The PDK used here is ASAP7 with modified .lib files: the timing, capacitance and power values were changed, while the .lef, .gds and wire RC files are unchanged. All results below are for the modified .lib, and differ from what the original PDK gives.

**src/rtl/jtag_csr_dr.sv**
```systemverilog
// JTAG data-register bank (BYPASS/IDCODE/CSR_ADDR/CSR_DATA/CSR_STAT) driving a single-outstanding CSR master.
// Optional macro JTAG_CSR_AUTOINC_EN: post-increment csr_addr on every completed access.
module jtag_csr_dr #(
  parameter int                IR_LEN      = 5,
  parameter int                ADDR_W      = 8,
  parameter int                DATA_W      = 32,
  parameter logic [31:0]       IDCODE_VAL  = 32'h1000_0001,
  parameter logic [IR_LEN-1:0] IDCODE_OP   = 5'h01,
  parameter logic [IR_LEN-1:0] CSR_ADDR_OP = 5'h08,
  parameter logic [IR_LEN-1:0] CSR_DATA_OP = 5'h09,
  parameter logic [IR_LEN-1:0] CSR_STAT_OP = 5'h0A
) (
  input  logic              tck,
  input  logic              rst,
  input  logic              tdi,
  input  logic              capdr,
  input  logic              shiftdr,
  input  logic              updatedr,
  input  logic [IR_LEN-1:0] curr_inst,
  output logic              tdo,
  output logic              csr_req,
  output logic              csr_we,
  output logic [ADDR_W-1:0] csr_addr,
  output logic [DATA_W-1:0] csr_wdata,
  input  logic              csr_ack,
  input  logic [DATA_W-1:0] csr_rdata
);

  typedef enum logic [2:0] {SEL_BYPASS, SEL_IDCODE, SEL_ADDR, SEL_DATA, SEL_STAT} sel_t;
  typedef enum logic {ST_IDLE, ST_PEND} state_t;

  sel_t              w_sel;
  state_t            r_state, w_state_next;
  logic              r_bypass;
  logic [31:0]       r_idcode;
  logic [ADDR_W:0]   r_addr_dr;
  logic [DATA_W-1:0] r_data_dr;
  logic [2:0]        r_stat_dr;
  logic              r_tdo;
  logic              w_dr_lsb;
  logic              r_we, w_we_next;
  logic [ADDR_W-1:0] r_addr, w_addr_next;
  logic [DATA_W-1:0] r_wdata, w_wdata_next;
  logic [DATA_W-1:0] r_rd_buf, w_rd_buf_next;
  logic              r_rd_valid, w_rd_valid_next;
  logic              r_overrun, w_overrun_next;
  logic              w_ack, w_upd_addr, w_upd_data, w_upd_stat, w_cap_data;

  always_comb begin
    w_sel = SEL_BYPASS;
    if (curr_inst == IDCODE_OP)        w_sel = SEL_IDCODE;
    else if (curr_inst == CSR_ADDR_OP) w_sel = SEL_ADDR;
    else if (curr_inst == CSR_DATA_OP) w_sel = SEL_DATA;
    else if (curr_inst == CSR_STAT_OP) w_sel = SEL_STAT;
  end

  assign w_upd_addr = updatedr && (w_sel == SEL_ADDR);
  assign w_upd_data = updatedr && (w_sel == SEL_DATA);
  assign w_upd_stat = updatedr && (w_sel == SEL_STAT);
  assign w_cap_data = capdr && (w_sel == SEL_DATA);
  assign w_ack      = csr_ack && (r_state == ST_PEND);

  // Only the selected DR captures or shifts; the rest hold their contents.
  always_ff @(posedge tck) begin
    if (rst) begin
      r_bypass  <= 1'b0;
      r_idcode  <= IDCODE_VAL;
      r_addr_dr <= '0;
      r_data_dr <= '0;
      r_stat_dr <= '0;
    end else if (capdr) begin
      case (w_sel)
        SEL_IDCODE: r_idcode  <= IDCODE_VAL;
        SEL_ADDR:   r_addr_dr <= {~r_we, r_addr};
        SEL_DATA:   r_data_dr <= r_rd_buf;
        SEL_STAT:   r_stat_dr <= {r_rd_valid, r_overrun, (r_state == ST_PEND)};
        default:    r_bypass  <= 1'b0;
      endcase
    end else if (shiftdr) begin
      case (w_sel)
        SEL_IDCODE: r_idcode  <= {tdi, r_idcode[31:1]};
        SEL_ADDR:   r_addr_dr <= {tdi, r_addr_dr[ADDR_W:1]};
        SEL_DATA:   r_data_dr <= {tdi, r_data_dr[DATA_W-1:1]};
        SEL_STAT:   r_stat_dr <= {tdi, r_stat_dr[2:1]};
        default:    r_bypass  <= tdi;
      endcase
    end
  end

  always_comb begin
    case (w_sel)
      SEL_IDCODE: w_dr_lsb = r_idcode[0];
      SEL_ADDR:   w_dr_lsb = r_addr_dr[0];
      SEL_DATA:   w_dr_lsb = r_data_dr[0];
      SEL_STAT:   w_dr_lsb = r_stat_dr[0];
      default:    w_dr_lsb = r_bypass;
    endcase
  end

  always_ff @(negedge tck) begin
    if (rst)          r_tdo <= 1'b0;
    else if (shiftdr) r_tdo <= w_dr_lsb;
  end

  always_ff @(posedge tck) begin
    if (rst) begin
      r_state    <= ST_IDLE;
      r_we       <= 1'b0;
      r_addr     <= '0;
      r_wdata    <= '0;
      r_rd_buf   <= '0;
      r_rd_valid <= 1'b0;
      r_overrun  <= 1'b0;
    end else begin
      r_state    <= w_state_next;
      r_we       <= w_we_next;
      r_addr     <= w_addr_next;
      r_wdata    <= w_wdata_next;
      r_rd_buf   <= w_rd_buf_next;
      r_rd_valid <= w_rd_valid_next;
      r_overrun  <= w_overrun_next;
    end
  end

  // Clears are applied before sets so a coincident set always wins.
  always_comb begin
    w_state_next    = r_state;
    w_we_next       = r_we;
    w_addr_next     = r_addr;
    w_wdata_next    = r_wdata;
    w_rd_buf_next   = r_rd_buf;
    w_rd_valid_next = r_rd_valid;
    w_overrun_next  = r_overrun;
    if (w_cap_data)                  w_rd_valid_next = 1'b0;
    if (w_upd_stat && r_stat_dr[1])  w_overrun_next  = 1'b0;
    if (w_ack) begin
      w_state_next = ST_IDLE;
      if (!r_we) begin
        w_rd_buf_next   = csr_rdata;
        w_rd_valid_next = 1'b1;
      end
`ifdef JTAG_CSR_AUTOINC_EN
      w_addr_next = r_addr + ADDR_W'(1);
`endif
    end
    if ((r_state == ST_IDLE) || w_ack) begin
      if (w_upd_addr) begin
        w_addr_next = r_addr_dr[ADDR_W-1:0];
        if (r_addr_dr[ADDR_W]) begin
          w_we_next    = 1'b0;
          w_state_next = ST_PEND;
        end
      end else if (w_upd_data) begin
        w_wdata_next = r_data_dr;
        w_we_next    = 1'b1;
        w_state_next = ST_PEND;
      end
    end else if (w_upd_addr || w_upd_data) begin
      w_overrun_next = 1'b1;
    end
  end

  assign tdo       = r_tdo;
  assign csr_req   = (r_state == ST_PEND);
  assign csr_we    = r_we;
  assign csr_addr  = r_addr;
  assign csr_wdata = r_wdata;

endmodule

```
**config.mk**
```make
export PLATFORM = asap7
export DESIGN_NAME = jtag_csr_dr
export DESIGN_NICKNAME = d
export VERILOG_FILES = /design/src/rtl/jtag_csr_dr.sv
export SDC_FILE = /design/constraint.sdc
export NUM_CORES = 1
export LEC_CHECK = 0
export BC_NLDM_LIB_FILES = /design/modified/asap7sc7p5t_AO_RVT_FF_nldm_211120.lib /design/modified/asap7sc7p5t_INVBUF_RVT_FF_nldm_220122.lib /design/modified/asap7sc7p5t_OA_RVT_FF_nldm_211120.lib /design/modified/asap7sc7p5t_SIMPLE_RVT_FF_nldm_211120.lib /design/modified/asap7sc7p5t_SEQ_RVT_FF_nldm_220123.lib
export BUFFER_PORTS_ARGS = -buffer_cell BUFx2_ASAP7_75t_R
export CORE_ASPECT_RATIO = 2
export CORE_MARGIN = 3
export CORE_UTILIZATION = 43
export CORNER = BC
export DETAILED_ROUTE_END_ITERATION = 10
export PLACE_DENSITY = 0.69
export SYNTH_ARGS = -nofsm -noshare
export SYNTH_HDL_FRONTEND = slang
export SYNTH_SLANG_ARGS = --single-unit
```
**constraint.sdc**
```tcl
# times in ps, capacitances in fF
create_clock -name tck -period 120 [get_ports tck]
set_input_delay 0 -clock tck [delete_from_list [all_inputs] [get_ports tck]]
set_output_delay 0 -clock tck [all_outputs]
set_load 10 [all_outputs]
```
**asap7_excerpts/config.mk**
```make
# Some lines of asap7/config.mk
# The design's config.mk overrides what is set with ?=.
export DONT_USE_CELLS          = *x1p*_ASAP7* *xp*_ASAP7*
export DONT_USE_CELLS          += SDF* ICG*
export PLACE_DENSITY ?= 0.60
export MIN_ROUTING_LAYER       ?= M2
export MIN_CLK_ROUTING_LAYER   ?= M4
export MAX_ROUTING_LAYER       ?= M7
```
**asap7_excerpts/tech.lef**
```lef
# Some lines of asap7/lef/asap7_tech_1x_201209.lef
LAYER M1
  TYPE ROUTING ;
  DIRECTION VERTICAL ;
  PITCH 0.036 ;
  WIDTH 0.018 ;
END M1
LAYER M2
  TYPE ROUTING ;
  DIRECTION HORIZONTAL ;
  WIDTH 0.018 ;
  PITCH 0.045 0.036 ;
END M2
LAYER M3
  TYPE ROUTING ;
  DIRECTION VERTICAL ;
  PITCH 0.036 ;
  WIDTH 0.018 ;
END M3
LAYER M4
  TYPE ROUTING ;
  DIRECTION HORIZONTAL ;
  PITCH 0.048 ;
  WIDTH 0.024 ;
END M4
LAYER M5
  TYPE ROUTING ;
  DIRECTION VERTICAL ;
  PITCH 0.048 ;
  WIDTH 0.024 ;
END M5
LAYER M6
  TYPE ROUTING ;
  DIRECTION HORIZONTAL ;
  PITCH 0.064 ;
  WIDTH 0.032 ;
END M6
LAYER M7
  TYPE ROUTING ;
  DIRECTION VERTICAL ;
  PITCH 0.064 ;
  WIDTH 0.032 ;
  TYPE ROUTING ;
  DIRECTION VERTICAL ;
END M7
# Some lines of asap7/lef/asap7sc7p5t_28_R_1x_220121a.lef
SITE asap7sc7p5t
  CLASS CORE ;
  SIZE 0.054 BY 0.270 ;
END asap7sc7p5t
```
**asap7_excerpts/setRC.tcl**
```tcl
# Some lines of asap7/setRC.tcl
# Resistance in kohm and capacitance in fF, per um of wire. Final timing uses extracted values instead.
set_layer_rc -layer M2 -resistance 4.62311E-02 -capacitance 1.84542E-01
set_layer_rc -layer M3 -resistance 3.63251E-02 -capacitance 1.53955E-01
set_layer_rc -layer M4 -resistance 2.03083E-02 -capacitance 1.89434E-01
set_layer_rc -layer M5 -resistance 1.93005E-02 -capacitance 1.71593E-01
set_layer_rc -layer M6 -resistance 1.18619E-02 -capacitance 1.76146E-01
set_layer_rc -layer M7 -resistance 1.25311E-02 -capacitance 1.47030E-01
set_wire_rc -signal -resistance 3.23151E-02 -capacitance 1.73323E-01
set_wire_rc -clock -resistance 5.13971E-02 -capacitance 1.44549E-01
```
**asap7_excerpts/modified/cells.lib**
```liberty
/* modified .lib (not the original values) */
/* An excerpt, not the whole library; the values are the modified ones that the flow read. It holds,
   for a selection of cell families, the type with the most total area after synthesis (run 1). The
   tables are samples, cut to their first index points. All files have the units and conditions of
   the first. Other cells, attributes and tables are omitted. */
/* /design/modified/asap7sc7p5t_AO_RVT_FF_nldm_211120.lib (modified) */
library (asap7sc7p5t_AO_RVT_FF_nldm_211120) {
  delay_model : table_lookup;
  capacitive_load_unit (1,ff);
  leakage_power_unit : "1pW";
  time_unit : "1ps";
  voltage_unit : "1V";
  nom_voltage : 0.77;
  lu_table_template (delay_template_7x7_x1) {
    variable_1 : input_net_transition;
    variable_2 : total_output_net_capacitance;
  }
  cell (AOI211x1_ASAP7_75t_R) {
    area : 0.17496;
    leakage_power () {
      value : 29.1504;
    }
    pin (Y) {
      direction : output;
      function : "(!A1 * !B * !C) + (!A2 * !B * !C)";
      timing () {
        related_pin : "A1";
        timing_sense : negative_unate;
        timing_type : combinational;
        cell_rise (delay_template_7x7_x1) {
          index_1 ("5, 10, 20");
          index_2 ("0.72, 1.44");
          values ( \
            "5.67972, 7.30544", \
            "6.29967, 7.93284", \
            "7.21452, 8.96711" \
          );
        }
      }
    }
    pin (A1) {
      direction : input;
      capacitance : 0.668512;
    }
    pin (A2) {
      direction : input;
      capacitance : 0.72781;
    }
    pin (B) {
      direction : input;
      capacitance : 0.711803;
    }
    pin (C) {
      direction : input;
      capacitance : 0.773566;
    }
  }
}
/* /design/modified/asap7sc7p5t_INVBUF_RVT_FF_nldm_220122.lib (modified) */
library (asap7sc7p5t_INVBUF_RVT_FF_nldm_211120) {
  lu_table_template (delay_template_7x7_x1) {
    variable_1 : input_net_transition;
    variable_2 : total_output_net_capacitance;
  }
  power_lut_template (power_template_7x7_x1) {
    variable_1 : input_transition_time;
    variable_2 : total_output_net_capacitance;
  }
  cell (BUFx2_ASAP7_75t_R) {
    area : 0.0729;
    leakage_power () {
      value : 73.062;
    }
    pin (Y) {
      direction : output;
      function : "A";
      timing () {
        related_pin : "A";
        timing_sense : positive_unate;
        timing_type : combinational;
        cell_rise (delay_template_7x7_x1) {
          index_1 ("5, 10, 20");
          index_2 ("1.44, 2.88");
          values ( \
            "7.44314, 8.78456", \
            "8.3375, 9.6755", \
            "9.92247, 11.2521" \
          );
        }
      }
      internal_power () {
        related_pin : "A";
        rise_power (power_template_7x7_x1) {
          index_1 ("5, 10");
          index_2 ("1.44, 2.88, 5.76");
          values ( \
            "0.148703, 0.155489, 0.162691", \
            "0.144252, 0.150161, 0.157017" \
          );
        }
      }
    }
    pin (A) {
      direction : input;
      capacitance : 0.513567;
    }
  }
  cell (INVx1_ASAP7_75t_R) {
    area : 0.04374;
    leakage_power () {
      value : 16.6343;
    }
    pin (Y) {
      direction : output;
      function : "!A";
      timing () {
        related_pin : "A";
        timing_sense : negative_unate;
        timing_type : combinational;
        cell_rise (delay_template_7x7_x1) {
          index_1 ("5, 10, 20");
          index_2 ("0.72, 1.44");
          values ( \
            "3.24328, 4.47649", \
            "4.16623, 5.52662", \
            "5.47239, 7.2794" \
          );
        }
      }
    }
    pin (A) {
      direction : input;
      capacitance : 0.45809;
    }
  }
}
/* /design/modified/asap7sc7p5t_OA_RVT_FF_nldm_211120.lib (modified) */
library (asap7sc7p5t_OA_RVT_FF_nldm_211120) {
  lu_table_template (delay_template_7x7_x1) {
    variable_1 : input_net_transition;
    variable_2 : total_output_net_capacitance;
  }
  power_lut_template (power_template_7x7_x1) {
    variable_1 : input_transition_time;
    variable_2 : total_output_net_capacitance;
  }
  cell (OA211x2_ASAP7_75t_R) {
    area : 0.11664;
    leakage_power () {
      value : 50.5402;
    }
    pin (Y) {
      direction : output;
      function : "(A1 * B * C) + (A2 * B * C)";
      timing () {
        related_pin : "A1";
        timing_sense : positive_unate;
        timing_type : combinational;
        cell_rise (delay_template_7x7_x1) {
          index_1 ("5, 10");
          index_2 ("1.44, 2.88, 5.76");
          values ( \
            "16.8423, 19.3518, 23.4966", \
            "18.0775, 20.5037, 24.6684" \
          );
        }
      }
      internal_power () {
        related_pin : "C";
        when : "(!A1 * A2 * B)";
        rise_power (power_template_7x7_x1) {
          index_1 ("5, 10");
          index_2 ("1.44, 2.88");
          values ( \
            "0.145123, 0.148916", \
            "0.143777, 0.147442" \
          );
        }
      }
    }
    pin (A1) {
      direction : input;
      capacitance : 0.427521;
    }
    pin (A2) {
      direction : input;
      capacitance : 0.450631;
    }
    pin (B) {
      direction : input;
      capacitance : 0.345243;
    }
    pin (C) {
      direction : input;
      capacitance : 0.353336;
    }
  }
}
/* /design/modified/asap7sc7p5t_SIMPLE_RVT_FF_nldm_211120.lib (modified) */
library (asap7sc7p5t_SIMPLE_RVT_FF_nldm_250407) {
  lu_table_template (delay_template_7x7) {
    variable_1 : input_net_transition;
    variable_2 : total_output_net_capacitance;
  }
  cell (AND3x1_ASAP7_75t_R) {
    area : 0.08748;
    cell_leakage_power : 27.7274;
    leakage_power () {
      value : 27.7274;
    }
    pin (Y) {
      direction : output;
      function : "(A * B * C)";
      timing () {
        related_pin : "A";
        timing_sense : positive_unate;
        timing_type : combinational;
        cell_rise (delay_template_7x7) {
          index_1 ("5, 10, 20");
          index_2 ("0.72, 1.44, 2.88");
          values ( \
            "12.8275, 14.9123, 18.4722", \
            "13.8502, 15.9234, 19.4778", \
            "15.8773, 17.9614, 21.527" \
          );
        }
      }
    }
    pin (A) {
      direction : input;
      capacitance : 0.476925;
    }
    pin (B) {
      direction : input;
      capacitance : 0.447086;
    }
    pin (C) {
      direction : input;
      capacitance : 0.471154;
    }
  }
  cell (NAND2x1_ASAP7_75t_R) {
    area : 0.08748;
    cell_leakage_power : 36.5114;
    leakage_power () {
      value : 36.5114;
    }
    pin (Y) {
      direction : output;
      function : "(!A) + (!B)";
      timing () {
        related_pin : "A";
        timing_sense : negative_unate;
        timing_type : combinational;
        cell_rise (delay_template_7x7) {
          index_1 ("5, 10");
          index_2 ("0.72, 1.44, 2.88");
          values ( \
            "6.66925, 8.39119, 11.7384", \
            "8.07882, 9.81105, 13.181" \
          );
        }
      }
    }
    pin (A) {
      direction : input;
      capacitance : 0.917133;
    }
    pin (B) {
      direction : input;
      capacitance : 0.918467;
    }
  }
  cell (NOR2x1_ASAP7_75t_R) {
    area : 0.08748;
    cell_leakage_power : 41.7443;
    leakage_power () {
      value : 41.7443;
    }
    pin (Y) {
      direction : output;
      function : "(!A * !B)";
      timing () {
        related_pin : "A";
        timing_sense : negative_unate;
        timing_type : combinational;
        cell_rise (delay_template_7x7) {
          index_1 ("5, 10");
          index_2 ("0.72, 1.44, 2.88");
          values ( \
            "4.39324, 5.61638, 8.0087", \
            "5.18236, 6.44454, 8.84883" \
          );
        }
      }
    }
    pin (A) {
      direction : input;
      capacitance : 0.838869;
    }
    pin (B) {
      direction : input;
      capacitance : 0.850226;
    }
  }
  cell (OR2x2_ASAP7_75t_R) {
    area : 0.08748;
    cell_leakage_power : 84.3712;
    leakage_power () {
      value : 84.3712;
    }
    pin (Y) {
      direction : output;
      function : "(A) + (B)";
      timing () {
        related_pin : "A";
        timing_sense : positive_unate;
        timing_type : combinational;
        cell_rise (delay_template_7x7) {
          index_1 ("5, 10");
          index_2 ("1.44, 2.88, 5.76");
          values ( \
            "9.99859, 11.6473, 14.5538", \
            "11.0911, 12.7355, 15.6474" \
          );
        }
      }
    }
    pin (A) {
      direction : input;
      capacitance : 0.424848;
    }
    pin (B) {
      direction : input;
      capacitance : 0.423311;
    }
  }
}
/* /design/modified/asap7sc7p5t_SEQ_RVT_FF_nldm_220123.lib (modified) */
library (asap7sc7p5t_SEQ_RVT_FF_nldm_220123) {
  lu_table_template (delay_template_7x7) {
    variable_1 : input_net_transition;
    variable_2 : total_output_net_capacitance;
  }
  power_lut_template (passive_power_template_7x1) {
    variable_1 : input_transition_time;
  }
  cell (DFFHQNx1_ASAP7_75t_R) {
    area : 0.2916;
    leakage_power () {
      value : 116.037;
    }
    pin (QN) {
      direction : output;
      function : "IQN";
      timing () {
        related_pin : "CLK";
        timing_sense : non_unate;
        timing_type : rising_edge;
        cell_rise (delay_template_7x7) {
          index_1 ("5, 10");
          index_2 ("0.72, 1.44, 2.88");
          values ( \
            "18.5652, 20.3974, 23.3931", \
            "19.4303, 21.2406, 24.2397" \
          );
        }
      }
    }
    pin (CLK) {
      direction : input;
      capacitance : 0.480249;
      internal_power () {
        when : "(!D * !QN)";
        fall_power (passive_power_template_7x1) {
          index_1 ("5, 10, 20");
          values ( \
            "0.656944, 0.651641, 0.646922" \
          );
        }
      }
    }
    pin (D) {
      direction : input;
      capacitance : 0.571642;
    }
    ff (IQN,IQNN) {
      clocked_on : "CLK";
      next_state : "!D";
    }
  }
}
```
# results with the modified .lib
# After elaboration in Yosys (flattened, before gate mapping)
# Cells that the tools add are included.
totals:
  register_bits: 154
  in_bits: 44
  output_inout_bits: 43
  word_cells: 86
classes:
  n_eq_ne: 11
  mux: 39
  n_bitwise: 3
  n_reduce_logical: 20
op_table:
  columns: ["op", "n"]
  rows:
  - ["$mux W32", 8]
  - ["$mux W9", 4]
  - ["$mux W3", 8]
  - ["$mux W1", 18]
  - ["$eq A5 B4 Y1 const B", 3]
  - ["$reduce_and A2 Y1", 6]
  - ["$reduce_and A3 Y1", 3]
  - ["$eq A3 B2 Y1 const B", 2]
  - ["$logic_and A1 B1 Y1", 6]
  - ["$ne A2 B2 Y1 const B", 3]
  - ["$eq A5 B1 Y1 const B", 1]
  - ["$pmux W1 S4", 1]
  - ["$reduce_bool A2 Y1", 2]
  - ["$reduce_or A4 Y1", 1]
  - ["$eq A3 B1 Y1 const B", 1]
  - ["$eq A3 B3 Y1 const B", 1]
  - ["$not A1 Y1", 3]
  - ["$logic_or A1 B1 Y1", 2]

# Longest topological paths before layout
# Gate-level depths: netlist (run 1).
depth:
  ltp_word: 11
  depth_mapped: 8
  ltp_nobuf: 5

# Cells and area after synthesis (run 1), for the excerpt's cell types
synth_cell_usage:
  columns: ["cell_type", "n", "total_area_um2"]
  rows:
  - ["DFFHQNx1", 153, 44.615]
  - ["OA211x2", 118, 13.764]
  - ["BUFx2", 111, 8.092]
  - ["NAND2x1", 92, 8.048]
  - ["AOI211x1", 32, 5.599]
  - ["NOR2x1", 40, 3.499]
  - ["OR2x2", 37, 3.237]
  - ["INVx1", 56, 2.449]
  - ["AND3x1", 5, 0.437]
  - ["types not in the excerpt (17)", 136, 15.513]
  - ["all cells", 780, 105.253]

# results with the modified .lib
==> out/qor.yml, run 1 <==
grt:
  first_global_vias: 6434
  grt_max_degree: 61
  grt.overflow.total: 0
  first_pass_grt_wire_length_um: 3230
  grt_util_all_layers_pct: 5.19
worst_setup_path:
  start_kind: "register"
  crit_path_cell_trace: "INVx2 -> BUFx6f"
  critical_path_required_ps: 120
  worst_r2r_setup_slack_ps: -0.5
  timing.critical_path.fanout_max: 2
  critical_path.reg2reg.startpoint: "r_idcode[0]$_SDFFE_PP1P_"
  worst_ep_arrival_time_ps: 134
  r2r_cells: 5
  delay_of_the_slowest_cell_on_the_worst_path_ps: 22
  timing_worst_setup_path_type: "reg2out"
  slowest_stage: "DFFLQNx1"
  critPathCaptureType: "output pin"
  worstReg2RegEnd: "tdo$_SDFFE_NP0P_"
finish:
  final_layout_size_suffix_gt1_share_pct: 50.8
  final_net_count: 931
  syn2layout_area_growth_pct: 15.6
  multiInputGateArea_um2: 44.6
  final-seq-area_um2: 44.9
  antenna_cells_inserted: 0
  layout.filler_cells: 1220
  count_of_non_filler_cells_in_the_finished_layout: 1060
floorplan:
  floorplan.die_area_um2: 480
  core_region_area_um2: 241
  core.rowCount: 81
  top_level_ports: 87
  floorplan.initialDensity_pct: 43.7
  die_height_um: 28.1
  dieWidth_um: 17.1
yosys:
  synth_top_area_share_pct: 42.4
  synth-warning-count: 1
  top_post_synthesis_cells_by_count: "DFFHQNx1 (153), OA211x2 (118), BUFx2 (111)"
  ys_ff_latch: 154
  dominantRegCellSynth: "DFFHQNx1"
  async_flop_share_pct: 0
  synthesis.instances: 780
  cell_taking_the_most_area_after_synthesis: "DFFHQNx1"
  yosys.cell_types.count: 26
  most_frequently_used_cell_type_in_the_post_synthesis_netlist: "DFFHQNx1"
  postSynthAreaPerCell_um2: 0.135
  synth_sequential_area_ratio_pct: 42.7
  synth_area_leaders: "DFFHQNx1 (42%), OA211x2 (13%), BUFx2 (7.7%)"
  synthesis.area_um2: 105
  synth_fp_nets: 824
hold_path:
  hold_path_startpoint: "csr_rdata[16]"
  worst_hold_path_type: "in2reg"
  hold_depth: 5
  holdPathEnd: "r_rd_buf[16]$_SDFFE_PP0P_"
clock_tree:
  cts_buffer_depth: 2
  clock_insertion_delay_at_the_later_pin_of_the_skew_report_ps: 37
  clock_sink_count: 154
  clk_transition_reported_paths_ps: 6
  htree_levels: 4
  cts_inserted_buffers: 17
  clk_root_buffer_cell: "BUFx8"
  tritoncts_clock_tree: "built"
routing:
  routedWlPerCell_um: 1.96
  final_antenna_net_count: 0
  m4_length_um: 197
  vias: 6805
  router_iterations_before_antenna_repair: 4
  initialDrtViolationCount: 162
  detail_route.wirelength.m2_um: 801
  post-route-drc-count: 0
  drt-vias-per-instance: 6.42
  wl_m3_um: 984
  drt_wl_total_um: 2070
status:
  status: "finished with violations"
  failed_checks: "setup timing"
place:
  routabilityCongestion: 0.526
  detailed_place_hpwl_um: 1400
  buffer_ports.inserted: 86
  placement.setup.worst_slack_ps: -3.37
  place_inst: 922
sta:
  fin_skew_ps: 7.33
  setup_slack_ps: -13.8
  worst_slew_pin_slew_ps: 91.3
  max_slew_margin_pct: 71.5
  rsz_0062_raised_after_global_routing: "yes"
  final_report_hold_violation_count: 0
  report.final.setup_viol: 2
  timing_max_transition_violations_final: 0
run:
  max_cap_viol_count: 0
power_and_ir_drop:
  p_leak_nw: 57.3
  worst_ir_drop_vdd_v: 0.0192
  power_density_cells_nw_per_um2: 31300
## final cells by class
type,count,area share (%)
Timing Repair Buffer,232,14.9
Inverter,56,2.04
Clock inverter,9,0.539
Sequential cell,154,36.9
Clock buffer,21,5.01
Multi-Input combinational cell,426,36.7
Tap cell,162,3.88
## state kept, by name, summed over array words and instances, names as in the netlist
register,cells
csr_wdata,32
r_data_dr,32
r_idcode,32
r_rd_buf,32
r_addr_dr,9
csr_addr,8
r_stat_dr,3
csr_req,1
csr_we,1
r_bypass,1
r_overrun,1
r_rd_valid,1
tdo,1
## where the power goes
part	switching, mW	internal (mW)
Combinational	0.144	0.0960
Sequential	0.0131	1.80
Clock	0.779	0.976
## worst max-delay path, delay by kind of cell, from the launching register on
family / cells / cell delay (ps)
flip-flops: 1 / 22
buffers and inverters: 2 / 12
## placed cells by master, fill, tap and decap left out
cell      synthesis  routed
AOI211x1         32      32
DFFLQNx1          1       1
OA21x2           31      31
AND3x1            5       5
AND4x2            1       1
BUFx16f           0      16
NOR3x1            1       1
OR5x1             3       3
BUFx2           111     193
NOR2x1           40      40
INVx1            56      55
NAND2x1          92      92
INVx4             0       2
OR2x4             2       2
OAI21x1           2       2
BUFx8             0       1
DFFHQNx1        153     153
BUFx4f            0       3
INVx3             0       6
AND2x2            3       3
AOI21x1           5       5
INVx2             0       2
BUFx24            0       1
OR2x2            37      37
NOR2x2            1       1
OA211x2         118     118
AND5x1            1       1
BUFx3             0      28
OR3x1            33      33
BUFx6f           30      11
AO221x1           2       2
AO32x1            1       1
AO21x1           16      16
## how the worst max path moves through the flow
stage,from,end,cells after the start
floorplan,r_addr_dr[0]$_SDFFE_PP0P_,tdo$_SDFFE_NP0P_,5
detailed placement,curr_inst[3],tdo$_SDFFE_NP0P_,6
global placement,curr_inst[3],tdo$_SDFFE_NP0P_,6
global route,tdo$_SDFFE_NP0P_,tdo,2
finish,tdo$_SDFFE_NP0P_,tdo,2
CTS,tdo$_SDFFE_NP0P_,tdo,2
## stage by stage
step                area, um2  power (mW)  util [%]  hold WS (ps)  TNS [ps]
finish                    122        3.81      50.5          1.67     -14.2
floorplan                 105        1.99         -          6.42    -0.594
global route              122        3.91      50.5         0.584     -19.3
detailed placement        107        2.03      44.4          9.60     -3.37
CTS                       121        3.83      50.2        0.0411     -12.7
global placement          107        2.03      44.4          9.52     -2.08
## what timing repair did
| item | 4_1_cts | 5_1_grt |
|---|---|---|
| setup buffers | 0 | 0 |
| endpoints found under the hold margin | 39 | 9 |
| setup endpoints to repair | 2 | 2 |
| hold buffers | 99 | 9 |
| pin swaps | 3 | 0 |
| resized for setup | 4 | 0 |
## cells by family after synthesis
| group | after synthesis | share of synthesized area [%] |
|---|---|---|
| AND/OR/NAND/NOR | 219 | 18.5 |
| AO/OA/AOI/OAI | 207 | 23.9 |
| buffers and inverters | 200 | 14.9 |
| flip-flops | 154 | 42.7 |
## layer usage
| metal | part of all wire, % | global-route usage, % |
|---|---|---|
| M2 | 39 | 11.0 |
| M3 | 47 | 9.84 |
| M4 | 9.5 | 2.42 |
| M5 | 4.3 | 2.16 |
| M6 | 0 | 0 |
| M7 | 0 | 0 |
(Power assumes the default switching activity.)
==> run 2, diff against run 1 <==
CAP_MARGIN = 20   (was unset)
PLACE_DENSITY = 0.73   (was 0.69)
SETUP_SLACK_MARGIN = 15.0   (was unset)
# results with the modified .lib
==> run 2 against run 1 <==
  * The run still ends with setup timing unresolved
  * Non-clock buffer count did not move
  * Design area rose by 0.82%
  * Cell count rose by 0.19%
  * Sequential power barely moved
  * Combinational power rose by 4%
  * Power rose by 1.6%
  * Clock skew fell by 3.0 ps
  * Die area did not move
  * Flip-flop and latch count did not move
  * Via count fell by 0.57%
  * Worst setup slack improved by 2.2 ps
  * Critical path type unchanged
  * Critical endpoint unchanged
  * Largest power group unchanged
==> out/qor.yml, run 2 (synthesis results as in run 1) <==
worst_setup_path:
  worst_ep_arrival_time_ps: 132  # -2 ps
  start_kind: "register"
  critPathCaptureType: "output pin"
  timing.critical_path.fanout_max: 2  # unchanged
  critical_path_required_ps: 120  # about the same
  timing_worst_setup_path_type: "reg2out"
  worst_r2r_setup_slack_ps: -4  # -4 ps
power_and_ir_drop:
  power_density_cells_nw_per_um2: 31500  # +0.74%
  p_leak_nw: 57.1  # -0.36%
  worst_ir_drop_vdd_v: 0.0166  # -13%
  finalPower_mw: 3.87  # +1.6%
sta:
  worst_slew_pin_slew_ps: 61.7  # -29.6 ps
  report.final.setup_viol: 2  # unchanged
  max_slew_margin_pct: 80.7  # +9.2 points
  rsz_0062_raised_after_global_routing: "yes"
  setup_slack_ps: -11.5  # +2.23 ps
  final_report_hold_violation_count: 0  # unchanged
  timing_max_transition_violations_final: 0  # unchanged
  fin_skew_ps: 4.32  # -3.01 ps
  timing.hold.ws_ps: 1.09  # -0.578 ps
  setup-tns-final_ps: -15.5  # -1.28 ps
floorplan:
  floorplan.die_area_um2: 480  # unchanged
  core_region_area_um2: 241  # unchanged
  dieWidth_um: 17.1  # unchanged
  top_level_ports: 87  # unchanged
  floorplan.initialDensity_pct: 43.7  # unchanged
  core.rowCount: 81  # unchanged
  die_height_um: 28.1  # unchanged
place:
  postPlaceCellArea_um2: 106  # -0.48%
  routabilityCongestion: 0.525  # -0.25%
  buffer_ports.inserted: 86  # unchanged
  place_inst: 916  # -0.65%
  detailed_place_hpwl_um: 1410  # +0.45%
routing:
  final_antenna_net_count: 0  # unchanged
  vias: 6766  # -0.57%
  routedWlPerCell_um: 1.95  # -0.28%
  drt_wl_total_um: 2070  # about the same
  drt-vias-per-instance: 6.37  # -0.76%
  router_iterations_before_antenna_repair: 4  # unchanged
  post-route-drc-count: 0  # unchanged
  initialDrtViolationCount: 280  # +73%
finish:
  final_area_um2: 123  # +0.82%
  antenna_cells_inserted: 0  # unchanged
  mostFrequentLayoutCells: "BUFx2 (197), DFFHQNx1 (153), OA211x2 (118)"
  count_of_non_filler_cells_in_the_finished_layout: 1062  # +0.19%
  final_net_count: 931  # unchanged
  syn2layout_area_growth_pct: 16.5
  final_common_cell: "BUFx2"
  final_layout_size_suffix_gt1_share_pct: 51.0  # +0.22 points
clock_tree:
  clock_sink_count: 154  # unchanged
  clock_insertion_delay_at_the_later_pin_of_the_skew_report_ps: 34  # -2 ps
  tritoncts_clock_tree: "built"
  cts_inserted_buffers: 17  # unchanged
  clk_transition_reported_paths_ps: 7  # about the same
  cts_buffer_depth: 2  # unchanged
  clk_root_buffer_cell: "BUFx8"
  htree_levels: 4  # unchanged
grt:
  first_global_vias: 6537  # +1.6%
  global_route.usage.m4_pct: 3.24  # +0.82 points
  grt_util_all_layers_pct: 5.26  # +0.067 points
  global_route.peak_usage_layer: "M2"
  grtUsagem2_pct: 10.5  # -0.56 points
  grt.overflow.total: 0  # unchanged
  first_pass_grt_wire_length_um: 3260  # +0.90%
  globalRoutem3Util_pct: 10.3  # +0.43 points
  grt_max_degree: 76  # +25%
run:
  max_cap_viol_count: 0  # unchanged
status:
  failed_checks: "setup timing"
  status: "finished with violations"
hold_path:
  worst_hold_path_type: "in2reg"
==> run 2: routing by layer <==
| metal | vias up | wire length [um] |
|---|---|---|
| M7 | - | 0 |
| M6 | 0 | 0 |
| M5 | 0 | 64 |
| M4 | 45 | 249 |
| M3 | 275 | 1000 |
| M2 | 3665 | 757 |
| M1 | 2781 | - |
==> run 2: worst paths after layout <==
check | from | endpoint | depth (start not counted)
max | tdo$_SDFFE_NP0P_ | tdo | 2
min | csr_rdata[5] | r_rd_buf[5]$_SDFFE_PP0P_ | 4
max reg2reg | r_idcode[0]$_SDFFE_PP1P_ | tdo$_SDFFE_NP0P_ | 5
min reg2reg | r_data_dr[13]$_SDFFE_PP0P_ | r_data_dr[13]$_SDFFE_PP0P_ | 1
==> run 2: cell type report <==
type	count	area (um2)
fillers	1182	118
flip-flops and latches	154	44.9
multi-input cells	426	44.7
repair buffers	232	18.2
clock buffers	21	6.09
well taps	162	4.72
inverters	56	2.49
clock inverters	11	1.56
==> run 2: stage by stage <==
step,utilization (%),worst slack (ps)
after detailed placement,44.2,-3.23
final,50.9,-11.5
after global routing,50.9,-13.7
after floorplan,-,-0.257
after CTS,50.7,-11.5
after global placement,44.2,-2.68
==> run 2: power breakdown <==
part	internal [mW]	switching (mW)
Clock	0.995	0.812
Combinational	0.102	0.147
Sequential	1.80	0.0131
==> run 2: timing repair <==
| item | 4_1_cts | 5_1_grt |
|---|---|---|
| hold buffers | 108 | 4 |
| pin swaps | 2 | 1 |
| gates resized for setup | 5 | 1 |
| endpoints found under the setup margin | 19 | 28 |
| hold endpoints to repair | 70 | 4 |
| setup buffers | 1 | 1 |
==> run 2: critical path: stages (launching register included) <==
cell and delay, ps:
DFFLQNx1 23, INVx2 4, BUFx6f 8
==> run 3, diff against run 2 <==
HOLD_SLACK_MARGIN = 8.0   (was unset)
# results with the modified .lib
==> run 3 against run 2 <==
  * The run still ends with setup timing unresolved
  * Via count rose by 3.2%
  * Global-route usage rose by 0.13 points
  * Combinational power rose by 9.2%
  * Utilization rose by 1.4 points
  * Critical path depth did not move
  * Cell count rose by 4.2%
  * Worst hold slack improved by 8.0 ps
  * Worst setup slack improved by 1.2 ps
  * Sequential power barely moved
  * Register-to-register slack barely moved
  * Flip-flop and latch count did not move
  * Largest cell class unchanged
  * Highest routed layer unchanged
==> out/qor.yml, run 3 (synthesis results as in run 1) <==
floorplan:
  floorplan.die_area_um2: 480  # unchanged
  floorplan.initialDensity_pct: 43.7  # unchanged
  top_level_ports: 87  # unchanged
  core.rowCount: 81  # unchanged
  dieWidth_um: 17.1  # unchanged
  core_region_area_um2: 241  # unchanged
  die_height_um: 28.1  # unchanged
sta:
  timing.hold.ws_ps: 9.13  # +8.04 ps
  final_report_hold_violation_count: 0  # unchanged
  report.final.setup_viol: 2  # unchanged
  max_slew_margin_pct: 80.2  # -0.48 points
  timing_max_transition_violations_final: 0  # unchanged
  fin_skew_ps: 3.96  # -0.361 ps
  worst_slew_pin_slew_ps: 63.2  # +1.53 ps
  setup_slack_ps: -10.4  # +1.16 ps
  rsz_0062_raised_after_global_routing: "yes"
grt:
  first_pass_grt_wire_length_um: 3360  # +3.0%
  grt.overflow.total: 0  # unchanged
  grt_max_degree: 76  # unchanged
  first_global_vias: 6840  # +4.6%
  grt_util_all_layers_pct: 5.39  # +0.13 points
worst_setup_path:
  critical_path_required_ps: 120  # about the same
  start_kind: "register"
  crit_path_cell_trace: "INVx2 -> BUFx6f"
  worst_r2r_setup_slack_ps: -4  # about the same
  end_point_of_the_critical_path: "tdo"
  worstSetupStartpoint: "tdo$_SDFFE_NP0P_"
  worst_ep_arrival_time_ps: 130  # about the same
  timing.critical_path.fanout_max: 2  # unchanged
  slowest_stage: "DFFLQNx1"
  r2r_cells: 5  # unchanged
  delay_of_the_slowest_cell_on_the_worst_path_ps: 23  # about the same
  timing_worst_setup_path_type: "reg2out"
  worstReg2RegEnd: "tdo$_SDFFE_NP0P_"
  critPathCaptureType: "output pin"
  critical_path.reg2reg.startpoint: "r_idcode[0]$_SDFFE_PP1P_"
finish:
  final_common_cell: "BUFx2"
  count_of_non_filler_cells_in_the_finished_layout: 1107  # +4.2%
  final_layout_size_suffix_gt1_share_pct: 53.3  # +2.3 points
  antenna_cells_inserted: 0  # unchanged
  final_net_count: 976  # +4.8%
  syn2layout_area_growth_pct: 19.6
  mostFrequentLayoutCells: "BUFx2 (243), DFFHQNx1 (153), OA211x2 (118)"
power_and_ir_drop:
  p_leak_nw: 58.7  # +2.9%
  power_density_cells_nw_per_um2: 30900  # -1.9%
  finalPower_mw: 3.89  # +0.68%
  worst_ir_drop_vdd_v: 0.0168  # +1.1%
clock_tree:
  cts_buffer_depth: 2  # unchanged
  htree_levels: 4  # unchanged
  clock_sink_count: 154  # unchanged
  tritoncts_clock_tree: "built"
  cts_inserted_buffers: 17  # unchanged
  clk_transition_reported_paths_ps: 7  # about the same
  clock_insertion_delay_at_the_later_pin_of_the_skew_report_ps: 33  # about the same
  clk_root_buffer_cell: "BUFx8"
routing:
  drt-vias-per-instance: 6.31  # -0.97%
  vias: 6984  # +3.2%
  router_iterations_before_antenna_repair: 4  # unchanged
  initialDrtViolationCount: 292  # +4.3%
  final_antenna_net_count: 0  # unchanged
  routedWlPerCell_um: 1.90  # -2.4%
  post-route-drc-count: 0  # unchanged
  drt_wl_total_um: 2110  # +1.7%
place:
  buffer_ports.inserted: 86  # unchanged
  routabilityCongestion: 0.525  # unchanged
  detailed_place_hpwl_um: 1410  # unchanged
  place_inst: 916  # unchanged
run:
  max_cap_viol_count: 0  # unchanged
status:
  failed_checks: "setup timing"
  status: "finished with violations"
hold_path:
  worst_hold_path_type: "in2reg"
run 3: cell types whose count changed in the layout (fill, tap and decap cells not counted):
cell	change
BUFx2	+46
BUFx3	-1
run 3: critical path: cells and delay by family, from the launching register on:
family,cells,cell delay (ps)
DFF,1,23
buffers and inverters,2,12
run 3: worst min-delay path by stage:
| stage | startpoint | to | depth (start not counted) |
|---|---|---|---|
| 2_1_floorplan | curr_inst[2] | csr_we$_SDFFE_PP0P_ | 2 |
| 3_3_place_gp | rst | r_rd_valid$_SDFF_PP0_ | 2 |
| 3_5_place_dp | rst | csr_we$_SDFFE_PP0P_ | 2 |
| 4_1_cts | updatedr | csr_we$_SDFFE_PP0P_ | 6 |
| 5_1_grt | csr_rdata[27] | r_rd_buf[27]$_SDFFE_PP0P_ | 6 |
| 6_report | capdr | r_rd_valid$_SDFF_PP0_ | 6 |
run 3: what timing repair did:
item,4_1_cts,5_1_grt
setup buffers,1,0
hold endpoints to repair,107,0
pin swaps,2,1
hold buffers,158,0
endpoints found under the setup margin,19,22
resized for setup,5,1
run 3: layout make-up:
| class | instances | area (um2) |
|---|---|---|
| tap | 162 | 4.72 |
| fill | 1178 | 115 |
| inverter | 56 | 2.49 |
| sequential | 154 | 44.9 |
| timing repair buffer | 277 | 21.4 |
| clock inverter | 11 | 1.56 |
| multi-input combinational | 426 | 44.7 |
| clock buffer | 21 | 6.09 |
run 3: metal layers:
metal  vias up  GRT usage (%)  wire (um)
M7           -              0          0
M3         293           10.7       1030
M6           0              0          0
M1        2871              -          -
M5           0           1.86         70
M2        3769           10.7        772
M4          51           3.12        238
run 3: stage by stage:
step	setup TNS [ps]	util, %	area [um2]	setup slack (ps)
CTS	-14.4	52.2	126	-11.5
global route	-20.0	52.3	126	-13.3
floorplan	-0.257	-	105	-0.257
detailed placement	-3.23	44.2	106	-3.23
global placement	-2.68	44.2	106	-2.68
finish	-14.1	52.3	126	-10.4
run 3: power breakdown:
group / total (mW) / internal [mW] / switching (mW)
clock: 1.81 / 0.995 / 0.815
sequential: 1.81 / 1.80 / 0.0131
combinational: 0.272 / 0.118 / 0.154
